==> src/rtl/clock_pkg.sv <==
// Shared types and constants for the wall-clock set controller.
package clock_pkg;

    typedef enum logic [1:0] {
        ST_RUN     = 2'd0,
        ST_PAUSE   = 2'd1,
        ST_SET_HR  = 2'd2,
        ST_SET_MIN = 2'd3
    } state_t;

    localparam logic [3:0] SEP_CODE = 4'hE;
    localparam logic [6:0] MAX_HR   = 7'd23;
    localparam logic [6:0] MAX_MIN  = 7'd59;
    localparam logic [6:0] MAX_SEC  = 7'd59;

    // Two BCD digits {tens, ones} of an in-range (0..59) value.
    function automatic logic [7:0] to_bcd2(input logic [6:0] v);
        return {4'(v / 7'd10), 4'(v % 7'd10)};
    endfunction

endpackage

==> src/rtl/btn_debounce.sv <==
// Raw button -> 2-FF synchronizer -> debounce -> one-cycle press pulse.
module btn_debounce #(
    parameter int DEBOUNCE_CYCLES = 1000000
) (
    input  logic clk_50mhz,
    input  logic rst,
    input  logic raw,
    output logic press_pulse
);

    localparam int CW = $clog2(DEBOUNCE_CYCLES + 1);

    logic          sync1, sync2;
    logic          level, level_d;
    logic [CW-1:0] cnt;

    // cnt counts consecutive samples that disagree with the accepted level.
    always_ff @(posedge clk_50mhz or posedge rst) begin
        if (rst) begin
            sync1   <= 1'b0;
            sync2   <= 1'b0;
            level   <= 1'b0;
            level_d <= 1'b0;
            cnt     <= '0;
        end else begin
            sync1   <= raw;
            sync2   <= sync1;
            level_d <= level;
            if (sync2 == level) begin
                cnt <= '0;
            end else if (cnt == CW'(DEBOUNCE_CYCLES - 1)) begin
                cnt   <= '0;
                level <= sync2;
            end else begin
                cnt <= cnt + CW'(1);
            end
        end
    end

    assign press_pulse = level & ~level_d;

endmodule

==> src/rtl/clock_set_ctrl.sv <==
// Run/pause/set controller owning hh:mm:ss, the 1 Hz prescaler and set-mode blink.
// Optional hourly chime output is built only when HOURLY_CHIME_EN is defined.
module clock_set_ctrl
    import clock_pkg::*;
#(
    parameter int CLK_HZ          = 50000000,
    parameter int DEBOUNCE_CYCLES = 1000000,
    parameter int BLINK_HALF      = 25000000,
    parameter int INIT_HR         = 15
) (
    input  logic        clk_50mhz,
    input  logic        rst,
    input  logic        btn_mode,
    input  logic        btn_inc,
    input  logic        btn_pause,
    output logic [31:0] out,
    output logic [7:0]  digit_blank,
    output logic [1:0]  mode,
    output logic        chime
);

    localparam int         PW        = $clog2(CLK_HZ + 1);
    localparam int         BW        = $clog2(BLINK_HALF + 1);
    localparam logic [7:0] BLANK_HR  = 8'hC0;
    localparam logic [7:0] BLANK_MIN = 8'h18;

    state_t        state, state_nx;
    logic          ev_mode, ev_inc, ev_pause;
    logic [6:0]    hr, min, sec;
    logic [PW-1:0] presc;
    logic          tick;
    logic [BW-1:0] blink_cnt, blink_cnt_nx;
    logic          blink_on, blink_on_nx;
    logic          in_set_nx;
    logic [7:0]    blank_nx;

    btn_debounce #(.DEBOUNCE_CYCLES(DEBOUNCE_CYCLES)) u_db_mode (
        .clk_50mhz(clk_50mhz), .rst(rst), .raw(btn_mode),  .press_pulse(ev_mode));
    btn_debounce #(.DEBOUNCE_CYCLES(DEBOUNCE_CYCLES)) u_db_inc (
        .clk_50mhz(clk_50mhz), .rst(rst), .raw(btn_inc),   .press_pulse(ev_inc));
    btn_debounce #(.DEBOUNCE_CYCLES(DEBOUNCE_CYCLES)) u_db_pause (
        .clk_50mhz(clk_50mhz), .rst(rst), .raw(btn_pause), .press_pulse(ev_pause));

    always_ff @(posedge clk_50mhz or posedge rst) begin
        if (rst) state <= ST_RUN;
        else     state <= state_nx;
    end

    // Mode is tested first everywhere, so a simultaneous pause is dropped.
    always_comb begin
        state_nx = state;
        case (state)
            ST_RUN:     if (ev_mode) state_nx = ST_SET_HR;
                        else if (ev_pause) state_nx = ST_PAUSE;
            ST_PAUSE:   if (ev_mode) state_nx = ST_SET_HR;
                        else if (ev_pause) state_nx = ST_RUN;
            ST_SET_HR:  if (ev_mode) state_nx = ST_SET_MIN;
            ST_SET_MIN: if (ev_mode) state_nx = ST_RUN;
            default:    state_nx = ST_RUN;
        endcase
    end

    assign tick = (state == ST_RUN) && (presc == PW'(CLK_HZ - 1));

    always_ff @(posedge clk_50mhz or posedge rst) begin
        if (rst) begin
            hr    <= 7'(INIT_HR);
            min   <= '0;
            sec   <= '0;
            presc <= '0;
        end else begin
            if (tick) begin
                presc <= '0;
                if (sec == MAX_SEC) begin
                    sec <= '0;
                    if (min == MAX_MIN) begin
                        min <= '0;
                        hr  <= (hr == MAX_HR) ? 7'd0 : hr + 7'd1;
                    end else begin
                        min <= min + 7'd1;
                    end
                end else begin
                    sec <= sec + 7'd1;
                end
            end else if (state == ST_RUN) begin
                presc <= presc + PW'(1);
            end

            if (state == ST_SET_HR && ev_inc)
                hr <= (hr == MAX_HR) ? 7'd0 : hr + 7'd1;
            if (state == ST_SET_MIN && ev_inc)
                min <= (min == MAX_MIN) ? 7'd0 : min + 7'd1;
            // Leaving set mode restarts the second from a clean boundary.
            if (state == ST_SET_MIN && ev_mode) begin
                sec   <= '0;
                presc <= '0;
            end
        end
    end

    // Entry into a set state or an inc event restarts the blink in the on phase.
    assign in_set_nx = (state_nx == ST_SET_HR) || (state_nx == ST_SET_MIN);

    always_comb begin
        blink_cnt_nx = '0;
        blink_on_nx  = 1'b1;
        blank_nx     = '0;
        if (in_set_nx && state_nx == state && !ev_inc) begin
            if (blink_cnt == BW'(BLINK_HALF - 1)) begin
                blink_on_nx = ~blink_on;
            end else begin
                blink_cnt_nx = blink_cnt + BW'(1);
                blink_on_nx  = blink_on;
            end
        end
        if (!blink_on_nx)
            blank_nx = (state_nx == ST_SET_HR) ? BLANK_HR : BLANK_MIN;
    end

    always_ff @(posedge clk_50mhz or posedge rst) begin
        if (rst) begin
            blink_cnt   <= '0;
            blink_on    <= 1'b1;
            digit_blank <= '0;
        end else begin
            blink_cnt   <= blink_cnt_nx;
            blink_on    <= blink_on_nx;
            digit_blank <= blank_nx;
        end
    end

`ifdef HOURLY_CHIME_EN
    logic chime_q;

    // Set on the tick that lands on mm:ss == 00:00, cleared by the next tick.
    always_ff @(posedge clk_50mhz or posedge rst) begin
        if (rst)
            chime_q <= 1'b0;
        else if (state == ST_RUN && state_nx != ST_RUN)
            chime_q <= 1'b0;
        else if (tick)
            chime_q <= (sec == MAX_SEC) && (min == MAX_MIN);
    end

    assign chime = chime_q;
`else
    assign chime = 1'b0;
`endif

    assign mode = state;
    assign out  = {to_bcd2(hr), SEP_CODE, to_bcd2(min), SEP_CODE, to_bcd2(sec)};

endmodule

==> config.mk <==
export PLATFORM = asap7
export DESIGN_NAME = clock_set_ctrl
export DESIGN_NICKNAME = d
export VERILOG_FILES = /design/src/rtl/clock_pkg.sv /design/src/rtl/btn_debounce.sv /design/src/rtl/clock_set_ctrl.sv
export SDC_FILE = /design/constraint.sdc
export NUM_CORES = 1
export LEC_CHECK = 0
export BUFFER_PORTS_ARGS = -buffer_cell BUFx3_ASAP7_75t_R
export CORE_UTILIZATION = 45
export CORNER = WC
export CTS_CLUSTER_DIAMETER = 25
export DETAILED_ROUTE_END_ITERATION = 12
export PLACE_DENSITY = 0.67
export SLEW_MARGIN = 30
export SYNTH_ARGS = -nofsm -noshare
export SYNTH_HDL_FRONTEND = slang
export SYNTH_SLANG_ARGS = --single-unit
==> constraint.sdc <==
# times in ps, capacitances in fF
create_clock -name clk_50mhz -period 1455 [get_ports clk_50mhz]
set_clock_uncertainty 10 [all_clocks]
set_input_delay 72.75 -clock clk_50mhz [delete_from_list [all_inputs] [get_ports clk_50mhz]]
set_output_delay 72.75 -clock clk_50mhz [all_outputs]
set_load 1 [all_outputs]
### Word-level counts from Yosys, hierarchy flattened

Cells that the tools add are included.

| word-level totals | value |
|---|---|
| input port bits | 5 |
| ROM bits | 0 |
| register bits | 155 |
| bits in latches | 0 |
| memory bits (writable) | 0 |
| word-level logic and storage cells | 119 |
| output and inout port bits | 43 |
| memories | 0 |

| operators by class | value |
|---|---|
| div/mod/pow operators | 6 |
| $add $sub $neg | 8 |
| shifts and indexed selects | 0 |
| bitwise logic cells | 10 |
| reduce and logical (&&, ||, !) cells | 21 |
| $lt $le $gt $ge | 0 |
| mux-type cells | 34 |
| multiply operators | 0 |
| equality and inequality tests | 17 |

Operators by type and width:

| cell | count |
|---|---|
| $mux W20 | 6 |
| $mux W7 | 12 |
| $mux W26 | 3 |
| $add A20 B1 Y20 const B | 3 |
| $eq A20 B20 Y1 const B | 3 |
| $mux W25 | 2 |
| $add A26 B1 Y26 const B | 1 |
| $eq A26 B26 Y1 const B | 1 |
| $add A25 B1 Y25 const B | 1 |
| $eq A25 B25 Y1 const B | 1 |
| $add A7 B1 Y7 const B | 3 |
| $div A7 B4 Y7 const B | 3 |
| $mod A7 B4 Y7 const B | 3 |
| $mux W8 | 2 |
| $eq A7 B6 Y1 const B | 2 |
| $mux W2 | 6 |
| $reduce_bool A2 Y1 | 6 |
| $eq A2 B2 Y1 const B | 4 |
| $pmux W2 S4 | 1 |
| $reduce_and A2 Y1 | 4 |
| $eq A7 B5 Y1 const B | 1 |
| $not A1 Y1 | 7 |
| $logic_and A1 B1 Y1 | 6 |
| $and A1 B1 Y1 | 3 |
| 9 further kinds | 12 |

### Depth between registers and ports, before layout

Gate-level depths: netlist of run 1.

| depth | value |
|---|---|
| word-level depth | 11 |
| mapped depth | 10 |

### Modules after synthesis

From an unflattened synthesis of run 1, not the netlist that was laid out.

| second synthesis, totals | value |
|---|---|
| cell total of the unflattened synthesis | 962 |
| area, all modules | 134.151 µm² |

Modules (own cells, without submodules):

| module | cells each | instances | area an instance (µm²) |
|---|---|---|---|
| clock_set_ctrl | 599 | 1 | 78.776 |
| btn_debounce | 121 | 3 | 18.458 |

### Least setup slack after synthesis of run 1

Ideal clock, no wire load.

| timing | value |
|---|---|
| kind | reg-to-reg |
| start point | register u_db_mode.cnt[0] |
| end point | register u_db_mode.cnt[19] |
| arrival time | 566.0 ps |
| stages on the path, launching flop included | 9 |
| clock period less this slack | 609.2 ps |
| slack | 845.8 ps |
| data required time | 1,411.8 ps |
| library setup time | 33.2 ps |
| cells stage by stage | DFFASRHQNx1 -> OR5x1 -> OR5x1 -> BUFx3 -> OR5x1 -> BUFx3 -> OR5x1 -> XNOR2x1 -> AND2x4 |

| between the ends | value |
|---|---|
| cells in the longest elaborated chain, start to end | 3 |
| elaborated cells between the ends (all ways) | 4 |
| those cells by class | add/sub: 1; eq/ne: 1; mux: 2 |

RTL lines:

| element | line | text |
|---|---|---|
| from (decl) | btn_debounce.sv:15 | `logic [CW-1:0] cnt;` |
| from (signal assigned) | btn_debounce.sv:35 | `cnt <= cnt + CW'(1);` |
| $add A20 B1 Y20 / $eq A20 B20 Y1 (equally long branches) | btn_debounce.sv:35, btn_debounce.sv:31 |  |
| $mux W20 (*) | btn_debounce.sv:31 | `end else if (cnt == CW'(DEBOUNCE_CYCLES - 1)) begin` |
| $mux W20 (*) | btn_debounce.sv:29 | `if (sync2 == level) begin` |

Mark *: on every way between the ends. The rest lies on a longest branch, timed or not.
A chain may end at the register's enable or synchronous reset.

### Final worst setup path of run 1

| timing | value |
|---|---|
| start point | register hr[5] |
| end point | output out[25] |

| between the ends | value |
|---|---|
| cells in the longest elaborated chain, start to end | 1 |

RTL lines:

| element | line | text |
|---|---|---|
| from (decl) | clock_set_ctrl.sv:29 | `logic [6:0] hr, min, sec;` |
| from (signal assigned) | clock_set_ctrl.sv:67 | `hr <= 7'(INIT_HR);` |
| from (signal assigned) | clock_set_ctrl.sv:78 | `hr <= (hr == MAX_HR) ? 7'd0 : hr + 7'd1;` |
| from (signal assigned) | clock_set_ctrl.sv:90 | `hr <= (hr == MAX_HR) ? 7'd0 : hr + 7'd1;` |
| $mod A7 B4 Y7 | clock_pkg.sv:18 | `return {4'(v / 7'd10), 4'(v % 7'd10)};` |
| to (decl) | clock_set_ctrl.sv:16 | `output logic [31:0] out,` |

No other way between the ends.

==> flow_summary.ini, run 1 <==
[global_route]
grt_pass1_vias = 7881
grt_overflow_total = 0
grt_start_max_net_pins = 42
grt_usage_pct = 7.39
grt_pass1_wl_mm = 3.63

[synth]
synth_top_area_share_pct = 43.8
synth_most_common_cell = DFFASRHQNx1
synth_cell_types = 37
yosysSeqAreaShare_pct = 43.8
synth_common_cells = DFFASRHQNx1, AND3x1, NAND2x1
async_reset_ff_share_pct = 100
syn_area_sq_um = 129
synthFlopType = DFFASRHQNx1
syn_avg_cell_area_sq_um = 0.139
yosysTopAreaCell = DFFASRHQNx1
synthCells = 924
synth-seq-cells = 149
synth.area.top_cells = DFFASRHQNx1, AND3x1, NAND2x1
ys_warn_count = 1

[clock_network]
clk_pin_slew_ps = 24
cts-root-buf = BUFx4
cts_setup_buffers = 0
cts_num_sinks = 149
h-tree-depth = 4
cts_tree = built
cts_buffers = 17
clk_path_buf_depth = 2
clk_latency_ps = 124

[final_layout]
nets = 1090
finalNonFillerCells = 1221
area_growth_pct = 12.0
drive_gt1_share_pct = 21.7
diodes = 0
fillers = 1469

[worst_setup_path]
reg2reg_to = min[5]
crit_path_max_fanout = 14
crit_chain = INVx1 -> OR3x1 -> OAI22x1 -> AO21x1 -> AO21x1 -> XNOR2x2 -> BUFx3
cp_top_family = flip-flops
critPathBufInv = 2
r2r-start = presc[0]
slowest_delay_ps = 152
required_ps = 1372
crit_arrival_ps = 612
slowest_stage = DFFASRHQNx1
cp-end-kind = output port
start_kind = register
ff2ff_path_depth = 6
reg2reg_slack_ps = 783
crit_path_frequent_cell = AO21x1
critical_path_class = reg2out

[timing]
finalHoldViolations = 0
slew_headroom_pct = 35.4
setup_viol = 0
tightest_slew_ps = 207
period_minus_slack_ps = 695
rsz0062_at_grt = no
worst_slack_ps = 760
finalMaxSlewViolations = 0
period_share_pct = 47.8
fmax_ghz = 1.44
tns_ps = 0

[route]
wl_per_cell_microns = 1.74
drt_iter0_markers = 274
vias = 8722
drc = 0
ant_nets = 0
firstDrtPassIters = 4
routed_wirelength_mm = 2.13
routed_via_density = 7.14

[placement]
dp_hpwl_mm = 1.50
dp_cells = 1177
portBuffers = 34
post-place-ws_ps = 791
place_congestion = 0.524

[die]
die_area_sq_um = 358
start_util_pct = 45.7
num_rows = 62
fp.dieW_microns = 18.9
num_io_pins = 48
core-area_sq_um = 282
die_h_microns = 18.9

[power_and_ir_drop]
vdd_drop_max_mv = 0.700
power_uw = 148
powerDensity_nw_per_um2 = 1030
power_leakage_uw = 1.67

[outcome]
status = completed

[job]
drv_cap = 0

[worst_hold_path]
worstHoldStart = btn_inc
hold_depth = 4
worstHoldEndpoint = u_db_inc.sync1
holdCritPathClass = in2reg
[per-layer routing]
layer  global-route usage [%]  up-vias  wire length [microns]
M2                       18.4     4959                    913
M7                          0        -                      0
M1                          -     3364                      -
M3                       14.6      365                   1060
M6                          0        0                      0
M4                       1.69       34                    124
M5                       1.52        0                     30
[cells by family after synthesis]
group,Yosys count,synth area share (%)
AO/OA/AOI/OAI,180,15.8
XOR/XNOR,37,4.62
buffers and inverters,145,6.63
flip-flops,149,43.8
other,2,0.0679
AND/OR/NAND/NOR,411,29.1
[per-stage QoR]
step	hold WS (ps)	area [sq um]	util (%)
floorplan	43.9	136	-
global placement	58.3	137	48.7
detailed placement	58.4	138	49.0
CTS	10.6	144	51.0
global route	6.33	144	51.1
finish	14.6	144	51.1
[worst min-delay path, cell delays in order]
cell and delay, ps:
BUFx2 23, BUFx2 26, BUFx3 24, BUFx2 26
[placed cells by master (no fill, tap or decap), types with 7 or more instances in the layout]
cell         Yosys  final
TIEHIx1          1    155
OR2x2           30     30
INVx1           76     75
OAI21x1         42     42
OR5x1           24     24
AND2x2          44     44
DFFASRHQNx1    149    149
AO21x1          52     52
TIELOx1          1      7
NAND2x1         85     85
AOI21x1          9      9
XNOR2x2         18     18
BUFx2           62     13
OAI22x1         13     13
OA211x2          8      8
OR3x1           68     68
BUFx10           0     16
NOR2x1          22     22
XOR2x2          18     18
BUFx3            5     34
AND3x1          93     93
AND4x1          11     11
OA21x2          29     29
OR4x1           28     28
[flip-flops by register name, summed over array words and instances (netlist names), 2 cells and up]
signal          cells
digit_blank         2
u_db_inc.cnt       20
sec                 7
hr                  7
u_db_pause.cnt     20
min                 7
blink_cnt          25
presc              26
mode                2
u_db_mode.cnt      20
[layout make-up]
type | instances | area, sq um | share of cell area, %
inverters | 76 | 3.37 | 2.33
clock buffers | 21 | 3.97 | 2.75
tie cells | 162 | 7.09 | 4.91
well taps | 124 | 3.62 | 2.51
multi-input cells | 628 | 63.7 | 44.2
clock inverters | 10 | 1.09 | 0.758
flip-flops and latches | 149 | 56.5 | 39.2
repair buffers | 51 | 4.90 | 3.40
[worst max path at each step]
| stage | startpoint | end | depth (start not counted) |
|---|---|---|---|
| finish | hr[5] | out[25] | 7 |
| global route | hr[5] | out[25] | 7 |
| detailed placement | presc[0] | min[5] | 6 |
| CTS | hr[5] | out[25] | 7 |
| floorplan | rst | blink_on | 1 |
| global placement | presc[0] | min[5] | 6 |
[power by group]
part / total [uW] / leakage, uW / internal [uW] / switching, uW
sequential: 55.5 / 0.279 / 54.5 / 0.702
clock: 84.2 / 0.0947 / 46.5 / 37.6
combinational: 8.77 / 1.30 / 2.16 / 5.31
total: 148 / 1.67 / 103 / 43.6
[what timing repair did]
action | CTS | global route
hold endpoints to repair | 42 | 0
hold buffers | 11 | 0
resized for setup | 0 | 0
No activity file was read; power rests on OpenSTA's default activity.
==> run 2, diff against run 1 <==
--- a/config.mk
+++ b/config.mk
@@ -5,12 +5,13 @@
 export SDC_FILE = /design/constraint.sdc
 export NUM_CORES = 1
 export LEC_CHECK = 0
+export ABC_AREA = 1
 export BUFFER_PORTS_ARGS = -buffer_cell BUFx3_ASAP7_75t_R
 export CORE_UTILIZATION = 45
 export CORNER = WC
 export CTS_CLUSTER_DIAMETER = 25
 export DETAILED_ROUTE_END_ITERATION = 12
-export PLACE_DENSITY = 0.67
+export PLACE_DENSITY = 0.69
 export SLEW_MARGIN = 30
 export SYNTH_ARGS = -nofsm -noshare
 export SYNTH_HDL_FRONTEND = slang
==> constraint.sdc (replaced) <==
# times in ps, capacitances in fF
create_clock -name clk_50mhz -period 620 [get_ports clk_50mhz]
set_clock_uncertainty 10 [all_clocks]
set_input_delay 31 -clock clk_50mhz [delete_from_list [all_inputs] [get_ports clk_50mhz]]
set_output_delay 31 -clock clk_50mhz [all_outputs]
set_load 1 [all_outputs]
==> flow_summary.ini, run 2 <==
[die]
die_area_sq_um = 363
start_util_pct = 46.0
num_io_pins = 48
num_rows = 62
die_h_microns = 19.1
fp.dieW_microns = 19.1
core-area_sq_um = 285

[power_and_ir_drop]
power_leakage_uw = 1.79
vdd_drop_max_mv = 1.11
powerDensity_nw_per_um2 = 2270
p_seq_share_pct = 37.0
swShare_pct = 28.2
share_comb_of_total_power_pct = 5.2
p_switching_uw = 98.3
power.share.clock_pct = 57.8
internal_power_uw = 249

[job]
drv_cap = 0

[final_layout]
postLayoutCellArea_sq_um = 154
final_common_cell = INVx1
diodes = 0
area_growth_pct = 17.2
mostFrequentLayoutCells = INVx1, TIEHIx1, DFFASRHQNx1
nets = 1259
largest_register_ffs = 26
top_regs = presc: 26 flops, blink_cnt: 25 flops
top_register = presc
fillers = 1516
multi_input_area_sq_um = 63.8
final_util_pct = 53.9
seq_area_sq_um = 56.5
drive_gt1_share_pct = 23.2

[clock_network]
clk_pin_slew_ps = 23
cts_buffers = 17
clk_path_buf_depth = 2
clk_latency_ps = 125
cts-root-buf = BUFx4
cts_tree = built
cts_num_sinks = 149
h-tree-depth = 4

[worst_setup_path]
cp_top_family = XOR/XNOR gates
reg2reg_slack_ps = 26
reg2reg_to = presc[21]
r2r-start = presc[0]
critPathBufInv = 2
required_ps = 579
crit_chain = INVx2 -> NOR2x2 -> NOR2x2 -> NAND2x2 -> AOI21x1 -> XOR2x2 -> OAI21x1 -> XOR2x2 -> NAND2x1 -> AOI21x1 -> XOR2x2 -> BUFx3
start_kind = register
crit_path_frequent_cell = XOR2x2
cp-end-kind = output port
critical_path_class = reg2out
crit_arrival_ps = 641
crit_path_max_fanout = 3
ff2ff_path_depth = 12
slowest_stage = DFFASRHQNx1
slowest_delay_ps = 101

[route]
routed_wirelength_mm = 2.05
drc = 0
ant_nets = 0
drt_iter0_markers = 182
vias = 8704
wl_per_cell_microns = 1.47
routed_via_density = 6.27
firstDrtPassIters = 4

[outcome]
status = finished with violations
violations = negative setup slack

[synth]
synth_common_cells = INVx1, DFFASRHQNx1, NAND2x1
async_reset_ff_share_pct = 100
synthCells = 1005
yosysTopAreaCell = DFFASRHQNx1
yosysSeqAreaShare_pct = 43.1
synth_most_common_cell = INVx1
synth-seq-cells = 149
synth_top_area_share_pct = 43.1
synth_cell_types = 36
synthFlopType = DFFASRHQNx1
ys_warn_count = 1
syn_area_sq_um = 131
syn_avg_cell_area_sq_um = 0.130
synth.area.top_cells = DFFASRHQNx1, NAND2x1, INVx1

[timing]
setup_viol = 12
tightest_slew_ps = 206
fmax_ghz = 1.47
tns_ps = -531
period_minus_slack_ps = 682
rsz0062_at_grt = yes
period_share_pct = 110
finalMaxSlewViolations = 0
worst_slack_ps = -61.6
slew_headroom_pct = 35.6
finalHoldViolations = 0

[global_route]
grt_overflow_total = 0
use_m4_pct = 1.75
busiest_layer = M2
grtUsagem2_pct = 16.8
grt_pass1_vias = 7964
grt_usage_pct = 7.02
grt_pass1_wl_mm = 3.48
gr-usage-m3_pct = 14.3
grt_start_max_net_pins = 72

[worst_hold_path]
holdCritPathClass = in2async

[placement]
place_area_sq_um = 143
dp_hpwl_mm = 1.46
place_congestion = 0.544
portBuffers = 34
## run 2: final cells by class
cell class | instances | share of cell area, %
Inverter | 193 | 5.70
Sequential cell | 149 | 36.8
Timing Repair Buffer | 110 | 5.79
Clock buffer | 24 | 2.88
Clock inverter | 6 | 0.342
Multi-Input combinational cell | 621 | 41.5
Tap cell | 124 | 2.36
Tie cell | 162 | 4.62
## run 2: repair_timing
| action | CTS | global route |
|---|---|---|
| hold buffers | 19 | 0 |
| gates resized for setup | 18 | 4 |
| endpoints found under the setup margin | 12 | 12 |
| hold endpoints to repair | 82 | 0 |
| pin swaps | 32 | 26 |
| setup buffers | 36 | 7 |
## run 2: cell families after synthesis
logic type                count (synthesis)  synth area share (%)
DFF                                     149                  43.1
and+or+nand+nor                         405                  28.6
other                                     2                0.0668
xor gates and xnor gates                 33                  4.04
AOI/OAI and AO/OA                       183                  15.4
buffers and inverters                   233                  8.86
## run 2: worst max-delay path by stage
stage,depth (start not counted),to,startpoint,slack (ps)
finish,12,out[13],min[4],-62
CTS,12,out[13],min[4],-66
global route,12,out[13],min[4],-88
global placement,12,presc[21],presc[0],43
detailed placement,12,presc[21],presc[0],30
floorplan,12,hr[1],presc[0],54
## run 2: worst register-to-register path: stages (launching register included)
cell and delay [ps]:
DFFASRHQNx1 112, NOR2x1 34, AND2x2 41, NAND2x1 22
NOR2x1 29, AND2x2 47, AND4x2 69, NAND2x1 40
NOR2x1 40, NAND2x1 42, INVx1 34, AOI21x1 20
OAI21x1 21
## run 2: layer usage
| metal | vias to the layer above | share of wire (%) | wire length, microns |
|---|---|---|---|
| M5 | 0 | 1.3 | 27 |
| M2 | 4847 | 42 | 860 |
| M4 | 33 | 6.1 | 125 |
| M1 | 3523 | - | - |
| M6 | 0 | 0 | 0 |
| M7 | - | 0 | 0 |
| M3 | 301 | 51 | 1030 |
## run 2: power groups by stage
stage	clock [uW]	sequential, uW	combinational, uW
3_5_place_dp	0	132	16.3
5_1_grt	212	129	19.8
4_1_cts	205	129	18.0
2_1_floorplan	0	132	15.2
6_report	202	129	18.1
3_3_place_gp	0	132	16.2
## run 2: metrics by stage
step,total power (uW),hold slack [ps],instances,worst slack (ps)
2_1_floorplan,147,2.14,1165,54.1
3_3_place_gp,148,25.7,1297,43.1
3_5_place_dp,148,25.7,1297,30.3
4_1_cts,352,18.1,1382,-65.5
5_1_grt,361,18.9,1389,-87.5
6_report,349,13.4,1389,-61.6
